## src/rtl/spin_update.sv

```systemverilog
// spin_update: consumer end of the Ising sampler's local-field interface.
// Accepts N packed signed local fields, then updates one spin per cycle
// (sign of field + noise; a zero sum keeps the spin), and presents the new
// spin vector over a valid/ready handshake.
// Optional feature macro: SPIN_NOISE_EN (adds LFSR thermal noise; when
// undefined the update is a deterministic zero-temperature descent).
module spin_update #(
    parameter int          N          = 4,
    parameter int          DATABITS   = 16,
    parameter logic [N-1:0] INIT_SPINS = 4'b0101,
    parameter int          TEMP_SHIFT = 4,
    parameter logic [15:0] LFSR_SEED  = 16'hACE1
) (
    input  logic                  clk,
    input  logic                  rst,
    input  logic [DATABITS*N-1:0] field_data,
    input  logic                  field_valid,
    output logic                  field_ready,
    output logic [N-1:0]          spins_out,
    output logic                  spins_valid,
    input  logic                  spins_ready,
    input  logic [N-1:0]          spin_init,
    input  logic                  init_load,
    output logic [15:0]           sweep_count
);

    // Sum width: one field plus one noise sample can never overflow this.
    localparam int SW = DATABITS + 2;
    localparam int KW = (N > 1) ? $clog2(N) : 1;

    typedef enum logic [1:0] {IDLE, UPDATE, PRESENT} state_t;

    state_t                     state_reg;
    logic [KW-1:0]              k_reg;
    logic [N-1:0]               spins_reg;
    logic                       valid_reg;
    logic [15:0]                count_reg;
    logic signed [DATABITS-1:0] fields_reg [N];
    logic signed [DATABITS-1:0] field_vec  [N];
    logic signed [SW-1:0]       noise;
    logic signed [SW-1:0]       sum;
    logic                       sum_pos;
    logic                       sum_neg;

    // Unpack the flat field bus into one signed element per spin.
    generate
        for (genvar gi = 0; gi < N; gi++) begin : g_unpack
            assign field_vec[gi] = field_data[gi*DATABITS +: DATABITS];
        end
    endgenerate

`ifdef SPIN_NOISE_EN
    logic [15:0]        lfsr_reg;
    logic signed [15:0] lfsr_scaled;

    // Larger TEMP_SHIFT shrinks the noise amplitude (lower temperature).
    assign lfsr_scaled = $signed(lfsr_reg) >>> TEMP_SHIFT;
    assign noise       = SW'(lfsr_scaled);

    // Galois LFSR, taps 0xB400, stepped once for every spin update.
    always_ff @(posedge clk) begin
        if (rst) begin
            lfsr_reg <= LFSR_SEED;
        end else if (state_reg == UPDATE) begin
            lfsr_reg <= lfsr_reg[0] ? ((lfsr_reg >> 1) ^ 16'hB400) : (lfsr_reg >> 1);
        end
    end
`else
    assign noise = '0;

    // Noise parameters have no effect in the deterministic build.
    if ((TEMP_SHIFT < 0) || (LFSR_SEED == 16'h0000)) begin : g_noise_params_unused
    end
`endif

    assign sum     = SW'(fields_reg[k_reg]) + noise;
    assign sum_neg = sum[SW-1];
    assign sum_pos = !sum[SW-1] && (sum != '0);

    assign field_ready = (state_reg == IDLE) && !init_load;
    assign spins_out   = spins_reg;
    assign spins_valid = valid_reg;
    assign sweep_count = count_reg;

    // Control FSM: accept fields, sweep spins 0..N-1, hold result until taken.
    always_ff @(posedge clk) begin
        if (rst) begin
            state_reg <= IDLE;
            spins_reg <= INIT_SPINS;
            valid_reg <= 1'b0;
            count_reg <= 16'h0000;
            k_reg     <= '0;
        end else begin
            case (state_reg)
                IDLE: begin
                    if (init_load) begin
                        spins_reg <= spin_init;
                    end else if (field_valid) begin
                        fields_reg <= field_vec;
                        k_reg      <= '0;
                        state_reg  <= UPDATE;
                    end
                end
                UPDATE: begin
                    if (sum_pos) begin
                        spins_reg[k_reg] <= 1'b1;
                    end else if (sum_neg) begin
                        spins_reg[k_reg] <= 1'b0;
                    end
                    if (k_reg == KW'(N - 1)) begin
                        state_reg <= PRESENT;
                        valid_reg <= 1'b1;
                    end else begin
                        k_reg <= k_reg + 1'b1;
                    end
                end
                PRESENT: begin
                    if (spins_ready) begin
                        valid_reg <= 1'b0;
                        count_reg <= count_reg + 16'h0001;
                        state_reg <= IDLE;
                    end
                end
                default: begin
                    state_reg <= IDLE;
                end
            endcase
        end
    end

endmodule

```

## config.mk

```make
export PLATFORM = asap7
export DESIGN_NAME = spin_update
export DESIGN_NICKNAME = d
export VERILOG_FILES = /design/src/rtl/spin_update.sv
export SDC_FILE = /design/constraint.sdc
export NUM_CORES = 1
export LEC_CHECK = 0
export ABC_AREA = 1
export BUFFER_PORTS_ARGS = -buffer_cell BUFx2_ASAP7_75t_R
export CAP_MARGIN = 20
export CORE_MARGIN = 0.75
export CORE_UTILIZATION = 50
export CORNER = TC
export DETAILED_ROUTE_END_ITERATION = 10
export PLACE_DENSITY = 0.77
export SLEW_MARGIN = 10
export SYNTH_ARGS = -nofsm -noshare
export SYNTH_HDL_FRONTEND = slang
export SYNTH_SLANG_ARGS = --single-unit
```

## constraint.sdc

```tcl
# times in ps, capacitances in fF
create_clock -name clk -period 275 [get_ports clk]
set_clock_uncertainty 15 [all_clocks]
set_input_delay 41.25 -clock clk [delete_from_list [all_inputs] [get_ports clk]]
set_output_delay 41.25 -clock clk [all_outputs]
set_load 2 [all_outputs]
```

# [Word level (Yosys, flattened, before mapping)]
# Cells that the tools add are included.
[word_totals] register_bits=89 in_bits=73 output_inout_bits=22 elab_cells=66
[classes] add_sub_neg=2 n_lt_le_gt_ge=3 n_eq_ne=10 mux=21 bitwise=6 reduce_logical=15
[ops] op="binary-select mux 16 bit (select 2 bit)" n=1
[ops] op="two-way mux 16 bit" n=2
[ops] op="nonzero test 18 bit" n=1
[ops] op="adder 16 x 1 -> 16 bit, second input constant" n=1
[ops] op="two-way mux 2 bit" n=7
[ops] op="two-way mux 4 bit" n=3
[ops] op="inequality test 2 bit, second input constant" n=6
[ops] op="AND reduction 4 bit" n=3
[ops] op="case mux 4 bit (2 select lines)" n=1
[ops] op="case mux 2 bit (3 select lines)" n=1
[ops] op="AND reduction 3 bit" n=2
[ops] op="bitwise AND 4 bit" n=1
[ops] op="equality test 2 bit, second input constant" n=2
[ops] op="NOT 4 bit" n=1
[ops] op="bitwise OR 4 bit" n=1
[ops] op="case mux 2 bit (2 select lines)" n=1
[ops] op="nonzero test 2 bit" n=2
[ops] op=">= comparator 3 bit, second input constant" n=1
[ops] op="logical AND 1 bit" n=3
[ops] op="less-than comparator 2 x 3 -> 1 bit, second input constant" n=1
[ops] op="two-way mux 1 bit" n=3
[ops] op="inequality test 3 bit, second input constant" n=1
[ops] op="NOT 2 -> 3 bit" n=1
[ops] op="adder 2 x 1 -> 2 bit, second input constant" n=1
[ops] op="8 further kinds" n=10

# [Depth between registers and ports, before layout]
# Gate-level depths: netlist of the first run.
[logic_depth] word_depth=9 ltp_mapped=13 ltp_nobuf=12

# [Worst setup path before layout of the first run]
# Ideal clock, no wire load.
[synth_timing] kind="register -> register" startpoint="reg k_reg[0]" endpoint="reg spins_reg[1], in the netlist spins_out[1]" setup_ps=19.3 arrival_ps=271.4 slack_ps=-30.7 path_stages_with_launch=14 n_path_buf=1 path_cell_list="DFFHQNx1 BUFx12f INVx8 NAND2x2 NOR2x2 NOR2x2 NAND2x1 NOR2x1 NAND2x1 OAI21x1 AOI21x1 INVx2 NOR2x2 NOR2x2"
[synth_via] elab_chain_cells=9 word_cells_on_any_way=20
[synth_rtl] item="from (decl)" line_no="34" rtl="logic [KW-1:0] k_reg;"
[synth_rtl] item="from (signal assigned)" line_no="114" rtl="k_reg <= k_reg + 1'b1;"
[synth_rtl] item="less-than comparator 2 x 3 -> 1 bit (implied by the code) or >= comparator 2 x 1 -> 1 bit (tied branches)" line_no="106, 108"
[synth_rtl] item="logical AND 1 bit (implied by the code)" line_no="106, 108"
[synth_rtl] item="two-way mux 1 bit (implied by the code)" line_no="106, 108"
[synth_rtl] item="demux 1 bit (select 2 bit)" line_no="106, 108"
[synth_rtl] item="NOT 4 bit (no line)"
[synth_rtl] item="bitwise AND 4 bit (no line)"
[synth_rtl] item="two-way mux 4 bit" line_no="107" rtl="end else if (sum_neg) begin"
[synth_rtl] item="two-way mux 4 bit" line_no="105" rtl="if (sum_pos) begin"
[synth_rtl] item="case mux 4 bit (2 select lines)" line_no="94" rtl="case (state_reg)"
[synth_rtl] item="to (signal assigned)" line_no="97" rtl="spins_reg <= spin_init;"
[synth_rtl] item="to (decl)" line_no="35" rtl="logic [N-1:0] spins_reg;"
# Several ways; a longest one is shown, not always the timed one. The select of a mux whose other input is x is not followed.
# A chain may end at the register's enable or synchronous reset.

# [Worst setup path in the final report of the first run]
[layout_timing] startpoint="reg k_reg[0]" endpoint="reg spins_reg[0], in the netlist spins_out[0]"
# The elaborated chain is that of the path after synthesis.

==> Flow_metrics.wiki, run 1 <==
{| class="wikitable"
! Metric !! Value
|-
| GP Congestion || about 0.59
|-
| Largest register FFs || 64
|-
| Endpoint of the most critical register-to-register path || spins_out[0]
|-
| Internal power component || 791 uW
|-
| Power per cell area || 11700 nW/um^2
|-
| RSZ-0062 raised after global routing || yes
|-
| Transition at the pin with the smallest max-transition slack || between 50 and 60 ps
|-
| Pin count of the biggest net entering global routing || 29
|-
| Net switching power figure || slightly below 300 uW
|-
| Count of max-cap constraint violations || 0
|-
| Number of fillers in the final layout || ~600
|-
| Switching Fraction || ~27%
|-
| Length in cells of the worst reg-to-reg path || 10
|-
| CTS tree || done
|-
| Worst flop-to-flop path startpoint || k_reg[0]
|-
| Post-route fraction of the period consumed by the critical path || 111%
|-
| Synth warnings || 1
|-
| Distinct cell type count of the synthesized netlist || 25
|-
| Register bit total from synthesis || 89
|-
| Final critical-path required period || 305 ps
|-
| Maximum level of the CTS H-tree || 3
|-
| Kind of path behind the tightest hold check || input port to flop
|-
| Worst Path Class, Setup || flop to flop
|-
| Number of setup violations in the final report || 4
|-
| Hold-critical path depth || 5
|-
| GRT overflow || 0
|-
| Comb power frac || between 20 and 30%
|-
| Fmax || ~3.3 GHz
|-
| DRT Pass-1 Iters || 4
|-
| Mapped Nets || roughly 600
|-
| Register-to-register path setup slack || -30 ps
|-
| Total GRT Usage || 10.3%
|-
| Most frequent cells in the layout || 221 x BUFx2, 115 x NAND2x1, 89 x DFFHQNx1, 65 x BUFx3, 62 x OA21x2
|-
| Cell area after synthesis || 66.4 um^2
|-
| Deepest clock path buffer count || 2
|-
| Core region area || between 100 and 150 um^2
|-
| Worst-case hold path end point || spins_out[1]
|-
| Cell area after layout || 92.7 um^2
|-
| Sequential element share of the synthesized area || around 40%
|-
| Launching element type of the critical path || flop
|-
| Total wire length || approximately 1300 um
|-
| Height of the chip || roughly 13 um
|-
| Worst relative slew slack || a little over 80%
|-
| Status || complete, but fails checks
|-
| Leakage || between 80 and 90 nW
|-
| Register share of total power || between 40% and 50%
|-
| Cell Area, Placed || ~81 um^2
|-
| Most utilized layer in the global route result || M2
|-
| Synthesized area divided by synthesized cell count || between 0.1 and 0.15 um^2
|-
| Clock network fraction of design power || between 20% and 30%
|-
| Number of input and output port buffers inserted || 94
|-
| Area occupied by multi-input gates || roughly 36 um^2
|-
| Number of global-route vias before repair || 5383
|-
| M4 layer usage reported by global route || between 2 and 2.5%
|-
| Cell at the root of the clock tree || BUFx4
|-
| WP data arrival || about 340 ps
|-
| Most common cell after layout, fill and taps aside || BUFx2
|-
| Clock latency on the worst-skew pair || around 65 ps
|-
| Wirelength per Cell || approximately 1.5 um
|-
| CTS sink cnt || a little under 90
|-
| Via-to-Cell Ratio || 5.83
|-
| Slew Limit Fails || 0
|-
| Worst EP required || about 310 ps
|-
| Area Growth Syn to Fin || 39.5%
|-
| M3 routing resource usage after global routing || between 20% and 30%
|-
| Vias || ~5200
|-
| Fraction of layout instances using a drive strength above 1 || between 50% and 60%
|-
| M2 Track Usage GR || around 22%
|-
| Failing checks || setup timing
|-
| Crit path capture type || flop
|-
| Overall die area || between 150 and 200 um^2
|-
| Diodes inserted || 0
|-
| Number of placement rows || 42
|-
| Detailed Route Iter0 Violations || 64
|-
| Remaining number of nets flagged by the antenna check after routing || 0
|-
| Hpwl dp || between 900 and 1000 um
|-
| Seq. cell area || 26.0 um^2
|-
| Clock buffer count from CTS || 9
|-
| Die span in x || 13.0 um
|-
| Synth Instances || 525
|-
| Nets@finish || a little under 900
|-
| Summed negative setup slack over all endpoints || -101 ps
|-
| Number of design rule violations left after detail routing || 0
|-
| Global-route wire length before repair || roughly 2200 um
|-
| Post-layout worst setup margin || -30.0 ps
|-
| Number of top-level design ports || 95
|-
| Initial Util || approximately half
|-
| Startpoint of the tightest hold check path || spin_init[1]
|-
| CP Max Fanout || 4
|-
| Clk slew on worst S/H paths || roughly 25 ps
|-
| Final count of hold timing violations || 0
|-
| Worst voltage drop across the vdd grid || roughly 0.0046 V
|}
final cells by class:
cell class | instances | share of cell area, %
multi-input cells | 362 | 39.0
flip-flops and latches | 89 | 28.0
repair buffers | 297 | 25.4
inverters | 54 | 2.78
well taps | 84 | 2.64
clock buffers | 15 | 2.19
power by group through the flow:
stage | logic [mW] | clock network [mW] | registers [mW]
after floorplan | 0.189 | 0 | 0.531
after global placement | 0.277 | 0 | 0.525
after detailed placement | 0.280 | 0 | 0.526
after CTS | 0.314 | 0.265 | 0.511
after global routing | 0.330 | 0.277 | 0.514
final | 0.316 | 0.262 | 0.510
layer usage:
metal	wire length (um)	share of wire, %
M7	0	0
M6	0	0
M5	42	3.2
M4	84	6.3
M3	683	52
M2	512	39
critical path: stages, from the launching register on:
cell and delay (ps):
DFFHQNx1 60, BUFx6f 27, BUFx3 23, NOR2x1 28, OAI21x1 21, NAND3x1 24
OAI21x1 24, BUFx6f 28, AOI21x1 14, OAI21x1 15, NAND2x1 12
worst max path at each step:
stage	from	slack, ps	cells after the start	end
after global placement	k_reg[0]	-25	12	spins_out[3]
after floorplan	k_reg[0]	-29	12	spins_out[1]
after detailed placement	k_reg[0]	-32	12	spins_out[1]
after global routing	k_reg[0]	-41	13	spins_out[0]
after CTS	k_reg[0]	-26	13	spins_out[0]
final	k_reg[0]	-30	10	spins_out[0]
cells in the mapped netlist, drive strengths merged:
cell type    n  area, um^2
AO21        15        1.31
OAI21       19        2.22
AND3        19        1.66
INV         54        2.54
OA211        2       0.233
OR3          3       0.262
BUF         20        1.90
AOI22        2       0.292
NOR2        55        5.45
OA21        62        6.33
NOR3         5       0.802
AND4         3       0.306
NAND2      120        10.7
AOI21       26        3.03
AND2        22        1.98
NAND3        7        1.12
XOR2         2       0.321
DFFHQN      89        26.0
repair_timing:
item | 4_1_cts | 5_1_grt
setup buffers | 4 | 1
setup endpoints to repair | 5 | 7
hold buffers | 123 | 2
resized for setup | 3 | 4
pin swaps | 2 | 4
endpoints found under the hold margin | 67 | 2
per-stage QoR:
step | worst slack (ps) | total power, mW | std cells | utilization [%] | hold slack [ps]
after floorplan | -29.2 | 0.720 | 525 | - | 37.1
after CTS | -25.8 | 1.09 | 898 | 70.9 | 0.342
final | -30.0 | 1.09 | 901 | 71.1 | 1.41
after global routing | -40.7 | 1.12 | 901 | 71.1 | 0.0251
after global placement | -24.7 | 0.802 | 756 | 62.1 | 49.3
after detailed placement | -31.9 | 0.807 | 756 | 62.1 | 48.9
cell families after synthesis:
family,after synthesis,synth area share (%)
XOR/XNOR,2,0.483
AND/OR/NAND/NOR,234,33.6
flip-flops,89,39.1
AO/OA/AOI/OAI,126,20.2
buffers and inverters,74,6.67
(Power assumes the default switching activity.)
==> run 2: changes to the inputs <==
--- a/config.mk
+++ b/config.mk
@@ -12,7 +12,7 @@
 export CORE_UTILIZATION = 50
 export CORNER = TC
 export DETAILED_ROUTE_END_ITERATION = 10
-export PLACE_DENSITY = 0.77
+export PLACE_DENSITY = 0.74
 export SLEW_MARGIN = 10
 export SYNTH_ARGS = -nofsm -noshare
 export SYNTH_HDL_FRONTEND = slang
==> constraint.sdc (replaced) <==
# times in ps, capacitances in fF
create_clock -name clk -period 340 [get_ports clk]
set_clock_uncertainty 15 [all_clocks]
set_input_delay 51 -clock clk [delete_from_list [all_inputs] [get_ports clk]]
set_output_delay 51 -clock clk [all_outputs]
set_load 2 [all_outputs]
==> run 2 against run 1 <==
Against the previous run: the run now ends clean; first-iteration DRC count fell by 33%; combinational power fell by 39%; clock power is 24% lower; global-route usage is 1.4 points lower; final cell count decreased by 14%; sequential cell count did not move; largest power group unchanged; highest routed layer unchanged.
==> Flow_metrics.wiki, run 2 (synthesis results as in run 1) <==
{| class="wikitable"
! Metric !! Value
|-
| Leakage || approximately 72 nW
|-
| Area Growth Syn to Fin || 23.8%
|-
| Wirelength per Cell || ~1.5 um
|-
| Worst voltage drop across the vdd grid || between 0.003 and 0.004 V
|-
| Hpwl dp || approximately 900 um
|-
| Cell Area, Placed || ~76 um^2
|-
| Core region area || 130 um^2
|-
| Via-to-Cell Ratio || approximately 6.0
|-
| Number of placement rows || 42
|-
| Detailed Route Iter0 Violations || 43
|-
| Number of top-level design ports || between 90 and 100
|-
| Clock latency on the worst-skew pair || ~65 ps
|-
| Total GRT Usage || between 8 and 9%
|-
| Largest register FFs || 64
|-
| Post CTS Setup Buffer Count || 0
|-
| Worst EP required || 378 ps
|-
| Status || finished, final reports clean
|-
| GRT overflow || 0
|-
| Worst relative slew slack || approximately 65%
|-
| Most common cell after layout, fill and taps aside || BUFx2
|-
| Family with the most delay on the worst path || simple AND/OR/NAND/NOR gates
|-
| WP data arrival || about 360 ps
|-
| Deepest clock path buffer count || 2
|-
| Die span in x || approximately 13 um
|-
| GP Congestion || around 0.6
|-
| Number of design rule violations left after detail routing || 0
|-
| Final critical-path required period || 321 ps
|-
| Clock buffer count from CTS || 9
|-
| RSZ-0062 raised after global routing || no
|-
| Fraction of layout instances using a drive strength above 1 || a little over two fifths
|-
| Cell at the root of the clock tree || BUFx4
|-
| Initial Util || 50.9%
|-
| Most frequent cells in the layout || 161 x BUFx2, 116 x NAND2x1, 89 x DFFHQNx1, 62 x OA21x2, 48 x INVx1
|-
| CTS tree || done
|-
| Final count of hold timing violations || 0
|-
| Crit path capture type || flop
|-
| Global-route wire length before repair || 1940 um
|-
| Fmax || 3.12 GHz
|-
| Remaining number of nets flagged by the antenna check after routing || 0
|-
| Vias || between 4000 and 5000
|-
| Crit path top cell by count || NOR2x2
|-
| Number of input and output port buffers inserted || 94
|-
| Clk slew on worst S/H paths || roughly 26 ps
|-
| Number of setup violations in the final report || 0
|-
| Slew Limit Fails || 0
|-
| Buffering stage count on the worst path with inverters included || 4
|-
| Diodes inserted || 0
|-
| Count of max-cap constraint violations || 0
|-
| Cells along the critical path || BUFx3 > NOR2x2 > INVx2 > AOI21x1 > NOR2x2 > INVx2 > NOR2x1 > NAND2x1 > OAI21x1 > AOI21x1 > INVx2 > NOR2x2 > NOR2x2
|-
| CP Max Fanout || 6
|-
| Crit path largest cell delay || approximately 66 ps
|-
| Summed negative setup slack over all endpoints || 0 ps
|-
| Number of global-route vias before repair || 4687
|-
| Post-route fraction of the period consumed by the critical path || ~94%
|-
| Power per cell area || around 10000 nW/um^2
|-
| Cell area after layout || 82.3 um^2
|-
| Master of the slowest instance on the critical path || DFFHQNx1
|-
| CTS sink cnt || between 80 and 90
|-
| Launching element type of the critical path || flop
|-
| Total wire length || 1150 um
|-
| Maximum level of the CTS H-tree || 3
|-
| Nets@finish || between 700 and 800
|-
| Overall die area || between 150 and 200 um^2
|-
| Height of the chip || 13.0 um
|-
| Worst Path Class, Setup || flop to flop
|-
| DRT Pass-1 Iters || 4
|-
| Pin count of the biggest net entering global routing || 20
|-
| Kind of path behind the tightest hold check || input port to flop
|-
| Transition at the pin with the smallest max-transition slack || around 110 ps
|-
| Gates resized, CTS repair || 0
|}
-- run 2: changes by cell type in the layout (fill, tap and decap cells not counted), sizes merged --
| cell | change |
|---|---|
| BUF | -122 |
-- run 2: through the flow --
step / hold slack, ps / util [%] / worst slack [ps] / instances / power, mW
detailed placement: 49.2 / 58.0 / 20.4 / 698 / 0.614
finish: 7.98 / 63.1 / 19.4 / 779 / 0.813
CTS: 0.375 / 62.7 / 20.4 / 772 / 0.816
global placement: 49.4 / 58.0 / 24.1 / 698 / 0.612
global route: 3.32 / 63.1 / 3.62 / 779 / 0.839
floorplan: 46.8 / - / 34.3 / 525 / 0.582
-- run 2: where the power goes --
group          switching [mW]  internal [mW]
clock                  0.0988          0.101
combinational          0.0870          0.106
sequential             0.0407          0.380
-- run 2: timing repair --
item                                   in CTS  in global routing
hold buffers                               58                  7
setup endpoints to repair                   0                  0
endpoints found under the hold margin      58                  7
-- run 2: layout make-up --
| type | count | area [um^2] |
|---|---|---|
| Clock buffer | 16 | 1.91 |
| Fill cell | 726 | 48.2 |
| Inverter | 54 | 2.54 |
| Multi-Input combinational cell | 362 | 36.1 |
| Sequential cell | 89 | 26.0 |
| Tap cell | 84 | 2.45 |
| Timing Repair Buffer | 174 | 13.4 |
-- run 2: worst register-to-register path, stage by stage (launching register included) --
cell      delay [ps]
DFFHQNx1          66
BUFx3             30
NOR2x2            20
INVx2             16
AOI21x1           15
NOR2x2            18
INVx2              9
NOR2x1            11
NAND2x1           11
OAI21x1           37
AOI21x1           24
INVx2             14
NOR2x2            14
NOR2x2             9
-- run 2: layer usage --
metal  wire length, um  GRT usage, %  share of wire, %  up-vias
M2                 451          19.1                39     2423
M5                  53          3.73               4.6        0
M6                   0             0                 0        0
M1                   -             -                 -     2004
M4                  62          2.43               5.4       69
M3                 578          18.4                50      173
M7                   0             0                 0        -
-- run 2: worst paths after layout --
| kind | from | depth (start not counted) | endpoint | slack, ps |
|---|---|---|---|---|
| max reg2reg | k_reg[1] | 13 | spins_out[3] | 19 |
| max | k_reg[1] | 13 | spins_out[3] | 19 |
| min | field_data[42] | 3 | fields_reg[26] | 8 |
| min reg2reg | fields_reg[9] | 2 | fields_reg[9] | 49 |
